===== config.mk =====
export PLATFORM = asap7
export DESIGN_NAME = seq_detect_ctrl
export DESIGN_NICKNAME = d
export VERILOG_FILES = /design/src/rtl/seq_ctrl_pkg.sv /design/src/rtl/seq_detect_ctrl_match.sv /design/src/rtl/seq_detect_ctrl.sv
export SDC_FILE = /design/constraint.sdc
export NUM_CORES = 1
export LEC_CHECK = 0
export BUFFER_PORTS_ARGS = -buffer_cell BUFx3_ASAP7_75t_R
export CAP_MARGIN = 5
export CORE_MARGIN = 0.5
export CORE_UTILIZATION = 35
export CORNER = BC
export CTS_CLUSTER_SIZE = 12
export DETAILED_ROUTE_END_ITERATION = 10
export SETUP_SLACK_MARGIN = 30.0
export SLEW_MARGIN = 10
export SYNTH_ARGS = -nofsm -noshare
export SYNTH_HDL_FRONTEND = slang
export SYNTH_SLANG_ARGS = --single-unit
export TNS_END_PERCENT = 30

===== constraint.sdc =====
# times in ps, capacitances in fF
create_clock -name clk -period 185 [get_ports clk]
set_input_delay 18.5 -clock clk [delete_from_list [all_inputs] [get_ports clk]]
set_output_delay 18.5 -clock clk [all_outputs]
set_load 5 [all_outputs]

===== src/rtl/seq_ctrl_pkg.sv =====
// seq_ctrl_pkg
//   Shared types and default constants for the seq_detect_ctrl block:
//   the controller state enum, default parameter values and the
//   reference 10101 pattern used by the fixed Mealy detectors.
package seq_ctrl_pkg;

    localparam int PAT_W_DEF = 5;   // pattern length in bits
    localparam int WIN_W_DEF = 8;   // window bit-counter width
    localparam int CNT_W_DEF = 4;   // match-counter width

    localparam logic [4:0] DEFAULT_PATTERN = 5'b10101;

    typedef enum logic [1:0] {
        IDLE = 2'd0,
        ARM  = 2'd1,
        RUN  = 2'd2,
        DONE = 2'd3
    } state_t;

endpackage


===== src/rtl/seq_detect_ctrl_match.sv =====
// seq_match_core
//   Serial pattern matcher: keeps the last PAT_W-1 accepted bits and a fill
//   counter, and flags a match combinationally when the incoming bit
//   completes the pattern. In non-overlapping mode a match empties the fill
//   counter so the next match needs PAT_W fresh bits; in overlapping mode
//   the history keeps counting towards the next match.
//
// Ports
//   clk      in   rising-edge clock
//   reset    in   asynchronous active-high reset
//   clear    in   empty history and fill counter (controller ARM state)
//   shift    in   accept din this cycle
//   din      in   serial data bit
//   pattern  in   PAT_W  pattern, MSB is the oldest bit
//   overlap  in   1 = overlapping detection
//   match    out  din completes the pattern this cycle (Mealy)
module seq_match_core
    import seq_ctrl_pkg::*;
#(
    parameter int PAT_W = PAT_W_DEF
) (
    input  logic             clk,
    input  logic             reset,
    input  logic             clear,
    input  logic             shift,
    input  logic             din,
    input  logic [PAT_W-1:0] pattern,
    input  logic             overlap,
    output logic             match
);

    localparam int                FILL_W    = $clog2(PAT_W);
    localparam logic [FILL_W-1:0] FILL_FULL = FILL_W'(PAT_W - 1);

    logic [PAT_W-2:0]  history;
    logic [FILL_W-1:0] fill;
    logic [PAT_W-1:0]  window;

    // Oldest history bit lands in the pattern MSB, the live bit in the LSB.
    assign window = {history, din};
    assign match  = shift && (fill == FILL_FULL) && (window == pattern);

    always_ff @(posedge clk or posedge reset) begin
        // NOTE: state is updated with non-blocking assignments so every
        // register samples pre-edge values regardless of statement order.
        if (reset) begin
            history <= '0;
            fill    <= '0;
        end else if (clear) begin
            history <= '0;
            fill    <= '0;
        end else if (shift) begin
            history <= window[PAT_W-2:0];
            if (match && !overlap) begin
                fill <= '0;
            end else if (fill != FILL_FULL) begin
                fill <= fill + FILL_W'(1);
            end
        end
    end

endmodule


===== src/rtl/seq_detect_ctrl.sv =====
// seq_detect_ctrl
//   Sequencing layer around seq_match_core. A start request arms the
//   matcher (configuration latched, counters cleared), then the matcher runs
//   over cfg_window valid bits, counting detections. At window end the count
//   and the sticky threshold flag are held with done until the next start.
//
//   Build option SEQ_EARLY_STOP_EN: when defined, reaching the threshold
//   ends the run at that bit instead of consuming the whole window.
//
// Ports
//   clk           in   rising-edge clock
//   reset         in   asynchronous active-high reset
//   din           in   serial data bit
//   din_valid     in   din is a new bit this cycle
//   start         in   single-cycle run request (honoured in IDLE and DONE)
//   cfg_pattern   in   PAT_W  pattern, MSB received first
//   cfg_overlap   in   1 = overlapping detection
//   cfg_window    in   WIN_W  valid bits per run
//   cfg_thresh    in   CNT_W  match threshold, 0 disables
//   busy          out  high in ARM and RUN
//   seq_detected  out  Mealy detect pulse
//   match_count   out  CNT_W  matches in the current or last run
//   thresh_hit    out  sticky threshold reached
//   done          out  run complete, held until next start
module seq_detect_ctrl
    import seq_ctrl_pkg::*;
#(
    parameter int PAT_W = PAT_W_DEF,
    parameter int WIN_W = WIN_W_DEF,
    parameter int CNT_W = CNT_W_DEF
) (
    input  logic             clk,
    input  logic             reset,
    input  logic             din,
    input  logic             din_valid,
    input  logic             start,
    input  logic [PAT_W-1:0] cfg_pattern,
    input  logic             cfg_overlap,
    input  logic [WIN_W-1:0] cfg_window,
    input  logic [CNT_W-1:0] cfg_thresh,
    output logic             busy,
    output logic             seq_detected,
    output logic [CNT_W-1:0] match_count,
    output logic             thresh_hit,
    output logic             done
);

    state_t state, state_next;

    // Shadow configuration, loaded in ARM so the run is isolated from cfg_*.
    logic [PAT_W-1:0] pattern_q;
    logic             overlap_q;
    logic [WIN_W-1:0] window_q;
    logic [CNT_W-1:0] thresh_q;

    logic [WIN_W-1:0] bit_cnt;
    logic [CNT_W-1:0] count_inc;
    logic             arming;
    logic             accept;
    logic             match;
    logic             last_bit;
    logic             thresh_set;
    logic             stop;

    assign arming = (state == ARM);
    assign accept = (state == RUN) && din_valid;

    seq_match_core #(
        .PAT_W (PAT_W)
    ) u_core (
        .clk     (clk),
        .reset   (reset),
        .clear   (arming),
        .shift   (accept),
        .din     (din),
        .pattern (pattern_q),
        .overlap (overlap_q),
        .match   (match)
    );

    assign seq_detected = match;

    // Saturating increment; thresh_set compares the post-increment value so
    // the flag rises on the edge that makes the count equal the threshold.
    assign count_inc  = (match_count == '1) ? match_count : match_count + CNT_W'(1);
    assign thresh_set = match && (thresh_q != '0) && (count_inc == thresh_q);
    assign last_bit   = accept && ((bit_cnt + WIN_W'(1)) == window_q);

`ifdef SEQ_EARLY_STOP_EN
    assign stop = last_bit || thresh_set;
`else
    assign stop = last_bit;
`endif

    always_comb begin
        // NOTE: every output of this block gets a default first, so no path
        // leaves one unassigned and no latch is inferred.
        state_next = state;
        busy       = 1'b0;
        done       = 1'b0;
        case (state)
            IDLE: begin
                if (start) state_next = ARM;
            end
            ARM: begin
                busy = 1'b1;
                // Decided on the value being latched this cycle.
                state_next = (cfg_window == '0) ? DONE : RUN;
            end
            RUN: begin
                busy = 1'b1;
                if (stop) state_next = DONE;
            end
            DONE: begin
                done = 1'b1;
                if (start) state_next = ARM;
            end
            default: state_next = IDLE;
        endcase
    end

    always_ff @(posedge clk or posedge reset) begin
        if (reset) begin
            state <= IDLE;
        end else begin
            state <= state_next;
        end
    end

    always_ff @(posedge clk or posedge reset) begin
        // NOTE: the shadow registers are reset too, even though ARM always
        // reloads them, so the block leaves reset in a fully known state.
        if (reset) begin
            pattern_q   <= '0;
            overlap_q   <= 1'b0;
            window_q    <= '0;
            thresh_q    <= '0;
            bit_cnt     <= '0;
            match_count <= '0;
            thresh_hit  <= 1'b0;
        end else if (arming) begin
            pattern_q   <= cfg_pattern;
            overlap_q   <= cfg_overlap;
            window_q    <= cfg_window;
            thresh_q    <= cfg_thresh;
            bit_cnt     <= '0;
            match_count <= '0;
            thresh_hit  <= 1'b0;
        end else if (accept) begin
            bit_cnt <= bit_cnt + WIN_W'(1);
            if (match) match_count <= count_inc;
            if (thresh_set) thresh_hit <= 1'b1;
        end
    end

endmodule

===== asap7_excerpts/config.mk =====
# From asap7/config.mk (excerpt)
# The design's config.mk overrides what is set with ?=.
export DONT_USE_CELLS          = *x1p*_ASAP7* *xp*_ASAP7*
export DONT_USE_CELLS          += SDF* ICG*
export PLACE_DENSITY ?= 0.60
export MIN_ROUTING_LAYER       ?= M2
export MIN_CLK_ROUTING_LAYER   ?= M4
export MAX_ROUTING_LAYER       ?= M7

===== asap7_excerpts/tech.lef =====
# From asap7/lef/asap7_tech_1x_201209.lef (excerpt)
LAYER M1
  TYPE ROUTING ;
  DIRECTION VERTICAL ;
  PITCH 0.036 ;
  WIDTH 0.018 ;
END M1
LAYER M2
  TYPE ROUTING ;
  DIRECTION HORIZONTAL ;
  WIDTH 0.018 ;
  PITCH 0.045 0.036 ;
END M2
LAYER M3
  TYPE ROUTING ;
  DIRECTION VERTICAL ;
  PITCH 0.036 ;
  WIDTH 0.018 ;
END M3
LAYER M4
  TYPE ROUTING ;
  DIRECTION HORIZONTAL ;
  PITCH 0.048 ;
  WIDTH 0.024 ;
END M4
LAYER M5
  TYPE ROUTING ;
  DIRECTION VERTICAL ;
  PITCH 0.048 ;
  WIDTH 0.024 ;
END M5
LAYER M6
  TYPE ROUTING ;
  DIRECTION HORIZONTAL ;
  PITCH 0.064 ;
  WIDTH 0.032 ;
END M6
LAYER M7
  TYPE ROUTING ;
  DIRECTION VERTICAL ;
  PITCH 0.064 ;
  WIDTH 0.032 ;
  TYPE ROUTING ;
  DIRECTION VERTICAL ;
END M7
# From asap7/lef/asap7sc7p5t_28_R_1x_220121a.lef (excerpt)
SITE asap7sc7p5t
  CLASS CORE ;
  SIZE 0.054 BY 0.270 ;
END asap7sc7p5t

===== asap7_excerpts/setRC.tcl =====
# From asap7/setRC.tcl (excerpt)
# Resistance in kohm and capacitance in fF, per um of wire. Final timing uses extracted values instead.
set_layer_rc -layer M2 -resistance 4.62311E-02 -capacitance 1.84542E-01
set_layer_rc -layer M3 -resistance 3.63251E-02 -capacitance 1.53955E-01
set_layer_rc -layer M4 -resistance 2.03083E-02 -capacitance 1.89434E-01
set_layer_rc -layer M5 -resistance 1.93005E-02 -capacitance 1.71593E-01
set_layer_rc -layer M6 -resistance 1.18619E-02 -capacitance 1.76146E-01
set_layer_rc -layer M7 -resistance 1.25311E-02 -capacitance 1.47030E-01
set_wire_rc -signal -resistance 3.23151E-02 -capacitance 1.73323E-01
set_wire_rc -clock -resistance 5.13971E-02 -capacitance 1.44549E-01

===== asap7_excerpts/cells.lib =====
/* An excerpt, not the whole library; the values are those that the flow read. It holds, for a
   selection of cell families, the type with the most total area after synthesis (run 1). It also
   covers part of the worst setup path after synthesis (run 1). Some of that path's arcs have their
   delay table, with only the index points near the path's slews and loads. Where several tables fit
   an arc's edges, the slowest sets its delay; tables that set no delay on this path are left out.
   Units and nominal conditions, the same in each file, are given once. Everything else is left out.
   */
/* asap7/lib/NLDM/asap7sc7p5t_AO_RVT_FF_nldm_211120.lib.gz */
library (asap7sc7p5t_AO_RVT_FF_nldm_211120) {
  delay_model : table_lookup;
  capacitive_load_unit (1,ff);
  leakage_power_unit : "1pW";
  time_unit : "1ps";
  voltage_unit : "1V";
  nom_temperature : 0;
  nom_voltage : 0.77;
  operating_conditions (PVT_0P77V_0C) {
    process : 1;
    temperature : 0;
    voltage : 0.77;
  }
  lu_table_template (delay_template_7x7_x1) {
    variable_1 : input_net_transition;
    variable_2 : total_output_net_capacitance;
  }
  cell (AO21x2_ASAP7_75t_R) {
    area : 0.10206;
    pin (Y) {
      direction : output;
      function : "(A1 * A2) + (B)";
      timing () {
        related_pin : "A2";
        timing_sense : positive_unate;
        timing_type : combinational;
        cell_rise (delay_template_7x7_x1) {
          index_1 ("10, 20, 40");
          index_2 ("1.44, 2.88, 5.76");
          values ( \
            "16.5757, 19.0694, 23.4483", \
            "19.1779, 21.6981, 26.057", \
            "22.9414, 25.502, 29.9545" \
          );
        }
      }
    }
    pin (A1) {
      direction : input;
      capacitance : 0.619635;
      rise_capacitance : 0.619635;
      fall_capacitance : 0.612907;
    }
    pin (A2) {
      direction : input;
      capacitance : 0.635558;
      rise_capacitance : 0.635482;
      fall_capacitance : 0.635558;
    }
    pin (B) {
      direction : input;
      capacitance : 0.635811;
      rise_capacitance : 0.628616;
      fall_capacitance : 0.635811;
    }
  }
}
/* asap7/lib/NLDM/asap7sc7p5t_INVBUF_RVT_FF_nldm_220122.lib.gz */
library (asap7sc7p5t_INVBUF_RVT_FF_nldm_211120) {
  lu_table_template (delay_template_7x7_x1) {
    variable_1 : input_net_transition;
    variable_2 : total_output_net_capacitance;
  }
  cell (BUFx6f_ASAP7_75t_R) {
    area : 0.1458;
    pin (Y) {
      direction : output;
      function : "A";
      timing () {
        related_pin : "A";
        timing_sense : positive_unate;
        timing_type : combinational;
        cell_fall (delay_template_7x7_x1) {
          index_1 ("5, 10, 20");
          index_2 ("2.88, 5.76, 11.52, 23.04");
          values ( \
            "11.6621, 13.293, 16.0337, 20.8956", \
            "13.3651, 14.9841, 17.745, 22.5971", \
            "16.4406, 18.0847, 20.795, 25.6444" \
          );
        }
      }
    }
    pin (A) {
      direction : input;
      capacitance : 1.33316;
      rise_capacitance : 1.33316;
      fall_capacitance : 1.32962;
    }
  }
}
/* asap7/lib/NLDM/asap7sc7p5t_OA_RVT_FF_nldm_211120.lib.gz */
library (asap7sc7p5t_OA_RVT_FF_nldm_211120) {
  lu_table_template (delay_template_7x7_x1) {
    variable_1 : input_net_transition;
    variable_2 : total_output_net_capacitance;
  }
  cell (OA21x2_ASAP7_75t_R) {
    area : 0.10206;
    leakage_power () {
      value : 118.393;
    }
    pin (Y) {
      direction : output;
      function : "(A1 * B) + (A2 * B)";
    }
    pin (A1) {
      direction : input;
      capacitance : 0.618357;
      rise_capacitance : 0.61012;
      fall_capacitance : 0.618357;
    }
    pin (A2) {
      direction : input;
      capacitance : 0.64849;
      rise_capacitance : 0.64849;
      fall_capacitance : 0.648421;
    }
    pin (B) {
      direction : input;
      capacitance : 0.636321;
      rise_capacitance : 0.636321;
      fall_capacitance : 0.629252;
    }
  }
  cell (OAI21x1_ASAP7_75t_R) {
    area : 0.11664;
    pin (Y) {
      direction : output;
      function : "(!A1 * !A2) + (!B)";
      timing () {
        related_pin : "B";
        timing_sense : negative_unate;
        timing_type : combinational;
        when : "(!A1 * A2)";
        cell_rise (delay_template_7x7_x1) {
          index_1 ("10, 20, 40");
          index_2 ("0.72, 1.44, 2.88");
          values ( \
            "5.77036, 7.0775, 9.24196", \
            "7.50921, 9.28714, 12.1151", \
            "9.86958, 12.2873, 16.1448" \
          );
        }
      }
    }
    pin (A1) {
      direction : input;
      capacitance : 1.23921;
      rise_capacitance : 1.23921;
      fall_capacitance : 1.22492;
    }
    pin (A2) {
      direction : input;
      capacitance : 1.07892;
      rise_capacitance : 1.07761;
      fall_capacitance : 1.07892;
    }
    pin (B) {
      direction : input;
      capacitance : 1.37889;
      rise_capacitance : 1.37827;
      fall_capacitance : 1.37889;
    }
  }
}
/* asap7/lib/NLDM/asap7sc7p5t_SIMPLE_RVT_FF_nldm_211120.lib.gz */
library (asap7sc7p5t_SIMPLE_RVT_FF_nldm_250407) {
  lu_table_template (delay_template_7x7) {
    variable_1 : input_net_transition;
    variable_2 : total_output_net_capacitance;
  }
  cell (AND5x1_ASAP7_75t_R) {
    area : 0.11664;
    pin (Y) {
      direction : output;
      function : "(A * B * C * D * E)";
      timing () {
        related_pin : "C";
        timing_sense : positive_unate;
        timing_type : combinational;
        cell_rise (delay_template_7x7) {
          index_1 ("10, 20, 40");
          index_2 ("5.76, 11.52");
          values ( \
            "42.8791, 58.7997", \
            "44.4403, 60.3535", \
            "47.2935, 63.2605" \
          );
        }
      }
    }
    pin (A) {
      direction : input;
      capacitance : 0.565781;
      rise_capacitance : 0.563914;
      fall_capacitance : 0.565781;
    }
    pin (B) {
      direction : input;
      capacitance : 0.521039;
      rise_capacitance : 0.521039;
      fall_capacitance : 0.510908;
    }
    pin (C) {
      direction : input;
      capacitance : 0.519626;
      rise_capacitance : 0.519626;
      fall_capacitance : 0.508592;
    }
    pin (D) {
      direction : input;
      capacitance : 0.519304;
      rise_capacitance : 0.519304;
      fall_capacitance : 0.507665;
    }
    pin (E) {
      direction : input;
      capacitance : 0.560405;
      rise_capacitance : 0.560405;
      fall_capacitance : 0.547897;
    }
  }
  cell (NAND2x1_ASAP7_75t_R) {
    area : 0.08748;
    cell_leakage_power : 73.0228;
    leakage_power () {
      value : 73.0228;
    }
    pin (Y) {
      direction : output;
      function : "(!A) + (!B)";
    }
    pin (A) {
      direction : input;
      capacitance : 1.07898;
      rise_capacitance : 1.07898;
      fall_capacitance : 1.04531;
    }
    pin (B) {
      direction : input;
      capacitance : 1.08055;
      rise_capacitance : 1.07894;
      fall_capacitance : 1.08055;
    }
  }
  cell (OR3x2_ASAP7_75t_R) {
    area : 0.10206;
    pin (Y) {
      direction : output;
      function : "(A) + (B) + (C)";
      timing () {
        related_pin : "C";
        timing_sense : positive_unate;
        timing_type : combinational;
        cell_fall (delay_template_7x7) {
          index_1 ("20, 40, 80");
          index_2 ("2.88, 5.76");
          values ( \
            "29.9376, 34.6591", \
            "32.9546, 37.7433", \
            "37.6557, 42.5685" \
          );
        }
      }
    }
    pin (A) {
      direction : input;
      capacitance : 0.654571;
      rise_capacitance : 0.654571;
      fall_capacitance : 0.653536;
    }
    pin (B) {
      direction : input;
      capacitance : 0.613134;
      rise_capacitance : 0.601292;
      fall_capacitance : 0.613134;
    }
    pin (C) {
      direction : input;
      capacitance : 0.643408;
      rise_capacitance : 0.630368;
      fall_capacitance : 0.643408;
    }
  }
  cell (OR5x2_ASAP7_75t_R) {
    area : 0.13122;
    pin (Y) {
      direction : output;
      function : "(A) + (B) + (C) + (D) + (E)";
      timing () {
        related_pin : "D";
        timing_sense : positive_unate;
        timing_type : combinational;
        cell_fall (delay_template_7x7) {
          index_1 ("5, 10, 20");
          index_2 ("1.44, 2.88, 5.76");
          values ( \
            "38.2493, 41.8327, 47.5562", \
            "39.2155, 42.8022, 48.5231", \
            "40.8658, 44.4456, 50.171" \
          );
        }
      }
    }
    pin (A) {
      direction : input;
      capacitance : 0.567263;
      rise_capacitance : 0.567263;
      fall_capacitance : 0.565762;
    }
    pin (B) {
      direction : input;
      capacitance : 0.522543;
      rise_capacitance : 0.511176;
      fall_capacitance : 0.522543;
    }
    pin (C) {
      direction : input;
      capacitance : 0.520554;
      rise_capacitance : 0.508496;
      fall_capacitance : 0.520554;
    }
    pin (D) {
      direction : input;
      capacitance : 0.52043;
      rise_capacitance : 0.507623;
      fall_capacitance : 0.52043;
    }
    pin (E) {
      direction : input;
      capacitance : 0.562403;
      rise_capacitance : 0.54886;
      fall_capacitance : 0.562403;
    }
  }
}
/* asap7/lib/NLDM/asap7sc7p5t_SEQ_RVT_FF_nldm_220123.lib */
library (asap7sc7p5t_SEQ_RVT_FF_nldm_220123) {
  lu_table_template (delay_template_7x7) {
    variable_1 : input_net_transition;
    variable_2 : total_output_net_capacitance;
  }
  cell (DFFASRHQNx1_ASAP7_75t_R) {
    area : 0.37908;
    leakage_power () {
      value : 190.671;
    }
    pin (QN) {
      direction : output;
      function : "IQN";
      timing () {
        related_pin : "CLK";
        timing_sense : non_unate;
        timing_type : rising_edge;
        cell_fall (delay_template_7x7) {
          index_1 ("5, 10, 20");
          index_2 ("0.72, 1.44");
          values ( \
            "36.5224, 40.4407", \
            "38.0546, 41.9779", \
            "40.8568, 44.7739" \
          );
        }
      }
    }
    pin (CLK) {
      direction : input;
      capacitance : 0.503152;
      rise_capacitance : 0.503152;
      fall_capacitance : 0.502958;
    }
    pin (D) {
      direction : input;
      capacitance : 0.623429;
      rise_capacitance : 0.623429;
      fall_capacitance : 0.620511;
    }
    pin (RESETN) {
      direction : input;
      capacitance : 0.802909;
      rise_capacitance : 0.802909;
      fall_capacitance : 0.800303;
    }
    pin (SETN) {
      direction : input;
      capacitance : 1.16446;
      rise_capacitance : 1.16211;
      fall_capacitance : 1.16446;
    }
    ff (IQN,IQNN) {
      clear : "!SETN";
      clocked_on : "CLK";
      next_state : "!D";
      preset : "!RESETN";
    }
  }
}

# --- Cells and area after synthesis (run 1), for the excerpt's cell types ---
synth_cell_usage:
  columns: ["cell_type", "count", "area_um2"]
  rows:
  - ["DFFASRHQNx1", 40, 15.163]
  - ["OA21x2", 26, 2.654]
  - ["NAND2x1", 21, 1.837]
  - ["OAI21x1", 13, 1.516]
  - ["BUFx6f", 3, 0.437]
  - ["AND5x1", 2, 0.233]
  - ["OR5x2", 1, 0.131]
  - ["AO21x2", 1, 0.102]
  - ["OR3x2", 1, 0.102]
  - ["other types (27)", 127, 12.874]
  - ["all cells", 235, 35.050]

# --- Slew, load and delay along the worst setup path after synthesis (run 1) ---
# No wires, ideal clock.
synth_launch:
  path_type: "register to register"
  launch_clk_at_ps: 0.0
synth_arcs:
  columns: ["cell_type", "arc", "edges", "input_slew_ps", "load_cap_fF", "cell_delay_ps", "t_out_ps"]
  rows:
  - ["DFFASRHQNx1", "CLK->QN", "rise->fall", 0.0, 1.33, 38.3, 38.3]
  - ["BUFx6f", "A->Y", "fall->fall", 18.3, 6.39, 17.9, 56.2]
  - ["OR5x2", "D->Y", "fall->fall", 9.1, 4.62, 46.1, 102.3]
  - ["OR3x2", "C->Y", "fall->fall", 22.7, 3.73, 31.7, 134.0]
  - ["OAI21x1", "B->Y", "fall->rise", 16.4, 0.52, 6.4, 140.4]
  - ["AND5x1", "C->Y", "rise->rise", 10.4, 0.64, 28.8, 169.2]
  - ["AO21x2", "A2->Y", "rise->rise", 11.8, 0.62, 15.6, 184.8]
synth_path_end:
  arrival_time_ps: 184.8
  required_time_ps: 170.4
  setup_slack_ps: -14.5

==> results.sh, run 1 <==
export IMPL_outcome="finished with violations"
export IMPL_violations="negative setup slack"
export IMPL_drt_vias_per_instance=5.91
export IMPL_dp_cells=403
export IMPL_crit_chain="XOR2x2, OR4x1, OR5x1, INVx2, BUFx6f"
export IMPL_cts_max_level=2
export IMPL_worstMarginPinSlew_ps=96.6
export IMPL_yosysSeqAreaShare_pct=43.3
export IMPL_pwr_density_cell_mw_per_mm2=38500
export IMPL_mostFrequentLayoutCell="BUFx3"
export IMPL_critPathKind="reg -> out"
export IMPL_endpoint_kind="output pin"
export IMPL_worst_slack_ps=-36.6
export IMPL_cp_num_buf_inv=2
export IMPL_die_x_um=11.0
export IMPL_min_delay_start="cfg_thresh[1]"
export IMPL_whs_endpoint="thresh_q[1]"
export IMPL_multiInputGateArea_um2=18.2
export IMPL_crit_path_top_delay_cell="DFFASRHQNx1"
export IMPL_numCtsBuffers=5
export IMPL_timing_slew_headroom_pct=69.8
export IMPL_grt_max_degree=41
export IMPL_r2r_end="thresh_hit"
export IMPL_wirelength_um=689
export IMPL_fin_crit_sh_pct=120
export IMPL_min_path_cells=3
export IMPL_fp_dieH_um=11.0
export IMPL_max_freq_mhz=4510
export IMPL_synth_simple_area_share_pct=20.0
export IMPL_cp_arrival_ps=203
export IMPL_setup_viol=5
export IMPL_drive_gt1_share_pct=51.3
export IMPL_root_buffer="BUFx2"
export IMPL_slowest_delay_ps=48
export IMPL_port_buffers=30
export IMPL_critPathRequiredTime_ps=167
export IMPL_maxCapViolations=0
export IMPL_layout_nets=394
export IMPL_cts_reportedPaths_clkPinSlew_ps=30
export IMPL_yosys_warnings=1
export IMPL_grt_first_pass_wirelength_um=1120
export IMPL_finish_utilization_pct=50.1
export IMPL_p_leak_uw=0.0292
export IMPL_rows=36
export IMPL_start_util_pct=36.3
export IMPL_place_gp_congestion=0.520
export IMPL_rrSetupSlack_ps=-16
export IMPL_ir_drop_uv=11600
export IMPL_ys_types=36
export IMPL_cts_sinks=40
export IMPL_syn_cell_area_um2=35.1
export IMPL_fillers=484
export IMPL_synth_comb_area_leader="compound AO/OA/AOI/OAI gates"
export IMPL_die_area_um2=121
export IMPL_diodes=0
export IMPL_wl_m3_um=333
export IMPL_final_cell_mix="BUFx3 (67), DFFASRHQNx1 (40), TIEHIx1 (40)"
export IMPL_finClkSkew_ps=3.65
export IMPL_core_um2=96.6
export IMPL_synth_seq_cells=40
export IMPL_pin_count=31
export IMPL_hold_path_class="in -> reg"
export IMPL_critical_path_startpoint_type="register"
export IMPL_critPathTopFamily="simple AND/OR/NAND/NOR gates"
export IMPL_synth_compound_area_share_pct=20.9
export IMPL_regArea_um2=15.2
export IMPL_drt_iter0_markers=41
export IMPL_cp_max_fo=3
export IMPL_syn_avg_cell_area_um2=0.149
export IMPL_dp_hpwl_um=487
export IMPL_ant_nets=0
export IMPL_synth_xor_area_share_pct=9.65
export IMPL_worstRegToRegCells=6
export IMPL_synthCells=235
export IMPL_drt_m2_wl_um=303
export IMPL_grt_overflow=0
export IMPL_area_delta_synth_final_pct=38.1
export IMPL_clock_path_buffers=2
export IMPL_fin_tns_setup_ps=-63.3
export IMPL_routedWlPerCell_um=1.55
export IMPL_vias=2624
export IMPL_period_minus_slack_ps=222
export IMPL_synthArstFlopShare_pct=100
export IMPL_whs_ps=1.44
export IMPL_drc=0
export IMPL_regToRegStartpoint="u_core.history[2]"
export IMPL_grt_pass1_vias=2441
export IMPL_cts_tree="built"
export IMPL_synthAdderAreaFrac_pct=0
export IMPL_stdcell_count=444
export IMPL_synth_main_ff_cell="DFFASRHQNx1"
export IMPL_rsz0062_at_grt="true"
export IMPL_design_area_um2=48.4
export IMPL_drv_slew=0
export IMPL_globalRouteTotalUtil_pct=7.08
export IMPL_dr_pass1_iters=4
export IMPL_wl_m4_um=42
export IMPL_worstSkewPairLatency_ps=40
export IMPL_finalHoldViolations=0
export IMPL_dpl_cell_area_um2=44.1
==> sequential cells by signal, summed over array words and instances, names as in the netlist <==
signal / count
bit_cnt: 8
match_count: 4
overlap_q: 1
pattern_q: 5
state: 2
thresh_hit: 1
thresh_q: 4
u_core.fill: 3
u_core.history: 4
window_q: 8
==> logic make-up (layout without fill, tap and decap cells) <==
group | count (synthesis) | after routing
simple gates | 74 | 74
buf+inv | 32 | 130
flops | 40 | 40
other cells | 1 | 40
xor+xnor | 21 | 21
compound gates | 67 | 67
==> tightest hold or removal path, stage by stage <==
cell and delay, ps:
BUFx2 10, BUFx3 12, OA21x2 16
==> timing repair <==
action,CTS,global route
setup buffers,9,0
gates resized for setup,23,9
pin swaps,24,14
cloned,0,0
hold buffers,16,8
hold endpoints to repair,16,8
setup endpoints to repair,38,38
==> synthesized netlist by cell type (4+ instances only) <==
cell type / instances / share of area, %
DFFASRHQNx1: 40 / 43
OA21x2: 26 / 7.6
NAND2x1: 21 / 5.2
INVx1: 15 / 1.9
OAI21x1: 13 / 4.3
OR3x1: 13 / 3.2
BUFx2: 11 / 2.3
XNOR2x2: 11 / 5.0
AO21x1: 10 / 2.5
XOR2x2: 9 / 4.1
OR2x2: 8 / 2.0
AND3x1: 6 / 1.5
AOI21x1: 6 / 2.0
OR4x1: 6 / 1.7
AND2x2: 5 / 1.2
NOR2x1: 4 / 1.0
OA211x2: 4 / 1.3
==> stage by stage <==
step	worst slack [ps]	power, uW
2_1_floorplan	-13.0	1410
3_3_place_gp	-3.99	1580
3_5_place_dp	-4.89	1590
4_1_cts	-34.2	1840
5_1_grt	-42.4	1930
6_report	-36.6	1860
==> how the worst max path moves through the flow <==
stage                 startpoint            to  slack [ps]  cells past startpoint
3_5_place_dp        pattern_q[1]    thresh_hit          -5                      5
5_1_grt        u_core.history[2]  seq_detected         -42                      5
6_report       u_core.history[2]  seq_detected         -37                      5
3_3_place_gp        pattern_q[1]    thresh_hit          -4                      5
4_1_cts        u_core.history[2]  seq_detected         -34                      5
2_1_floorplan         bit_cnt[0]      state[0]         -13                      6
==> report_power, final <==
part	leakage (uW)	internal (uW)	switching [uW]	total (uW)
Clock	0.000478	71.5	114	185
Sequential	0.00452	468	103	571
Combinational	0.0242	650	458	1110
==> final cells by class <==
type | count | area share (%)
clock buffers | 7 | 1.27
clock inverters | 1 | 0.181
inverters | 17 | 1.84
multi-input cells | 162 | 37.5
flip-flops and latches | 40 | 31.3
well taps | 72 | 4.34
tie cells | 40 | 3.61
repair buffers | 105 | 19.9
==> per-layer routing <==
layer | global-route usage, % | part of all wire (%) | vias to the layer above
M1 | - | - | 1034
M2 | 17.7 | 44 | 1481
M3 | 13.7 | 48 | 97
M4 | 1.75 | 6.1 | 12
M5 | 1.44 | 1.5 | 0
M6 | 0 | 0 | 0
M7 | 0 | 0 | -
Note: power is estimated with default switching activity, not from simulation.
==> inputs of run 2 (changes only) <==
--- a/config.mk
+++ b/config.mk
@@ -6,4 +6,5 @@
 export NUM_CORES = 1
 export LEC_CHECK = 0
+export ABC_AREA = 0
 export BUFFER_PORTS_ARGS = -buffer_cell BUFx3_ASAP7_75t_R
 export CAP_MARGIN = 5
@@ -18,3 +19,3 @@
 export SYNTH_HDL_FRONTEND = slang
 export SYNTH_SLANG_ARGS = --single-unit
-export TNS_END_PERCENT = 30
+export TNS_END_PERCENT = 100
==> constraint.sdc (replaced) <==
# times in ps, capacitances in fF
create_clock -name clk -period 185 [get_ports clk]
set_input_delay 18.5 -clock clk [delete_from_list [all_inputs] [get_ports clk]]
set_output_delay 18.5 -clock clk [all_outputs]
set_load 0.5 [all_outputs]
==> run 2 against run 1 <==
  * The flow still finishes with violations (negative setup slack)
  * Core utilization up 2.8 points
  * Largest power group unchanged
  * First-iteration DRC count up 63%
  * Total power up 7.7%
  * Critical endpoint unchanged
==> results.sh, run 2 (same netlist as run 1, synthesis figures left out) <==
export IMPL_critPathKind="reg -> out"
export IMPL_wirelength_um=692
export IMPL_finClkSkew_ps=3.12
export IMPL_ant_nets=0
export IMPL_fin_crit_sh_pct=114
export IMPL_internal_power_uw=1310
export IMPL_dp_slack_ps=-6.43
export IMPL_diodes=0
export IMPL_critPathRequiredTime_ps=167
export IMPL_critical_path_startpoint_type="register"
export IMPL_vias=2659
export IMPL_port_buffers=30
export IMPL_finalHoldViolations=0
export IMPL_start_util_pct=36.3
export IMPL_layout_nets=410
export IMPL_worstSkewPairLatency_ps=39
export IMPL_cp_arrival_ps=193
export IMPL_p_sw_uw=694
export IMPL_wl_m3_um=343
export IMPL_comb_power_share_pct=61.9
export IMPL_drive_gt1_share_pct=55.8
export IMPL_pin_count=31
export IMPL_dp_hpwl_um=475
export IMPL_timing_slew_headroom_pct=71.2
export IMPL_design_area_um2=51.1
export IMPL_core_um2=96.6
export IMPL_p_leak_uw=0.0334
export IMPL_grt_max_degree=41
export IMPL_dpl_cell_area_um2=43.9
export IMPL_clock_path_buffers=2
export IMPL_outcome="finished with violations"
export IMPL_place_gp_congestion=0.525
export IMPL_cts_reportedPaths_clkPinSlew_ps=29
export IMPL_final_cell_mix="BUFx3 (86), DFFASRHQNx1 (40), TIEHIx1 (40)"
export IMPL_fp_dieH_um=11.0
export IMPL_grt_pass1_vias=2480
export IMPL_die_area_um2=121
export IMPL_drt_iter0_markers=67
export IMPL_root_buffer="BUFx2"
export IMPL_die_x_um=11.0
export IMPL_rows=36
export IMPL_worstMarginPinSlew_ps=92.2
export IMPL_worst_slack_ps=-26.1
export IMPL_p_clk_share_pct=9.2
export IMPL_drc=0
export IMPL_cts_max_level=2
export IMPL_setup_viol=11
export IMPL_cp_max_fo=2
export IMPL_maxCapViolations=0
export IMPL_drt_m2_wl_um=290
export IMPL_max_freq_mhz=4740
export IMPL_ir_drop_uv=13300
export IMPL_period_minus_slack_ps=211
export IMPL_hold_path_class="in -> async"
export IMPL_numCtsBuffers=5
export IMPL_rsz0062_at_grt="true"
export IMPL_finish_utilization_pct=52.9
export IMPL_stdcell_count=459
export IMPL_grt_overflow=0
export IMPL_cts_tree="built"
export IMPL_wl_m4_um=48
export IMPL_power_frac_seq_pct=28.9
export IMPL_mostFrequentLayoutCell="BUFx3"
export IMPL_globalRouteTotalUtil_pct=7.22
export IMPL_drv_slew=0
export IMPL_pwr_density_cell_mw_per_mm2=39300
export IMPL_swShare_pct=34.6
export IMPL_fillers=495
export IMPL_whs_ps=0.848
export IMPL_area_delta_synth_final_pct=45.8
export IMPL_endpoint_kind="output pin"
export IMPL_cts_sinks=40
export IMPL_routedWlPerCell_um=1.51
export IMPL_drt_vias_per_instance=5.79
export IMPL_dr_pass1_iters=4
export IMPL_grt_first_pass_wirelength_um=1140
export IMPL_top_regs="bit_cnt (8), window_q (8), pattern_q (5)"
export IMPL_violations="negative setup slack"
export IMPL_dp_cells=400
-- run 2: cell types whose count changed in the layout (fill, tap and decap cells not counted), moves of 2 or more --
cell / previous run / this run
BUFx3: 67 / 86
BUFx2: 30 / 22
NAND2x1: 20 / 12
NAND2x2: 1 / 9
BUFx12f: 0 / 4
BUFx4f: 0 / 2
-- run 2: final cells by class --
type / count / area (um^2) / area share (%)
flip-flops and latches: 40 / 15.2 / 29.7
repair buffers: 121 / 11.9 / 23.2
inverters: 17 / 0.948 / 1.85
multi-input cells: 162 / 18.6 / 36.4
tie cells: 40 / 1.75 / 3.42
well taps: 72 / 2.10 / 4.11
clock buffers: 7 / 0.671 / 1.31
-- run 2: what timing repair did --
action,4_1_cts,5_1_grt
hold buffers,16,0
pin swaps,15,12
gates cloned,1,1
gates resized for setup,23,23
hold endpoints to repair,16,0
setup endpoints to repair,39,41
setup buffers,20,14
-- run 2: final timing paths --
| check | from | to | slack (ps) | cells after the start |
|---|---|---|---|---|
| worst max-delay path | pattern_q[1] | seq_detected | -26 | 5 |
| worst min-delay path | reset | thresh_hit | 0.8 | 3 |
| worst max register to register | pattern_q[1] | thresh_hit | -13 | 6 |
| worst min register to register | thresh_hit | thresh_hit | 41 | 1 |
| max in group asynchronous | reset | pattern_q[3] | 158 | 3 |
| min in group clk | din | u_core.history[0] | 2 | 3 |
-- run 2: power by group through the flow --
| stage | logic [uW] | registers (uW) | clock network, uW |
|---|---|---|---|
| finish | 1240 | 580 | 185 |
| CTS | 1110 | 571 | 187 |
| global route | 1290 | 591 | 194 |
| detailed placement | 974 | 580 | 0 |
| global placement | 970 | 579 | 0 |
| floorplan | 809 | 583 | 0 |
-- run 2: metrics by stage --
step | power [uW] | setup TNS (ps)
final | 2010 | -106
after global routing | 2080 | -173
after CTS | 1870 | -90.7
after detailed placement | 1550 | -8.36
after global placement | 1550 | -4.85
after floorplan | 1390 | -21.6
-- run 2: critical path: stages (launching register included) --
cell and delay (ps):
DFFASRHQNx1 47, XOR2x2 24, OR4x1 29, OR5x1 32, INVx2 9, BUFx3 12
-- run 2: per-layer routing --
metal	vias to the layer above	track usage [%]	share of wire (%)
M7	-	0	0
M6	0	0	0
M5	0	1.64	1.3
M4	11	1.46	6.9
M3	111	14.4	50
M2	1471	17.7	42
M1	1066	-	-
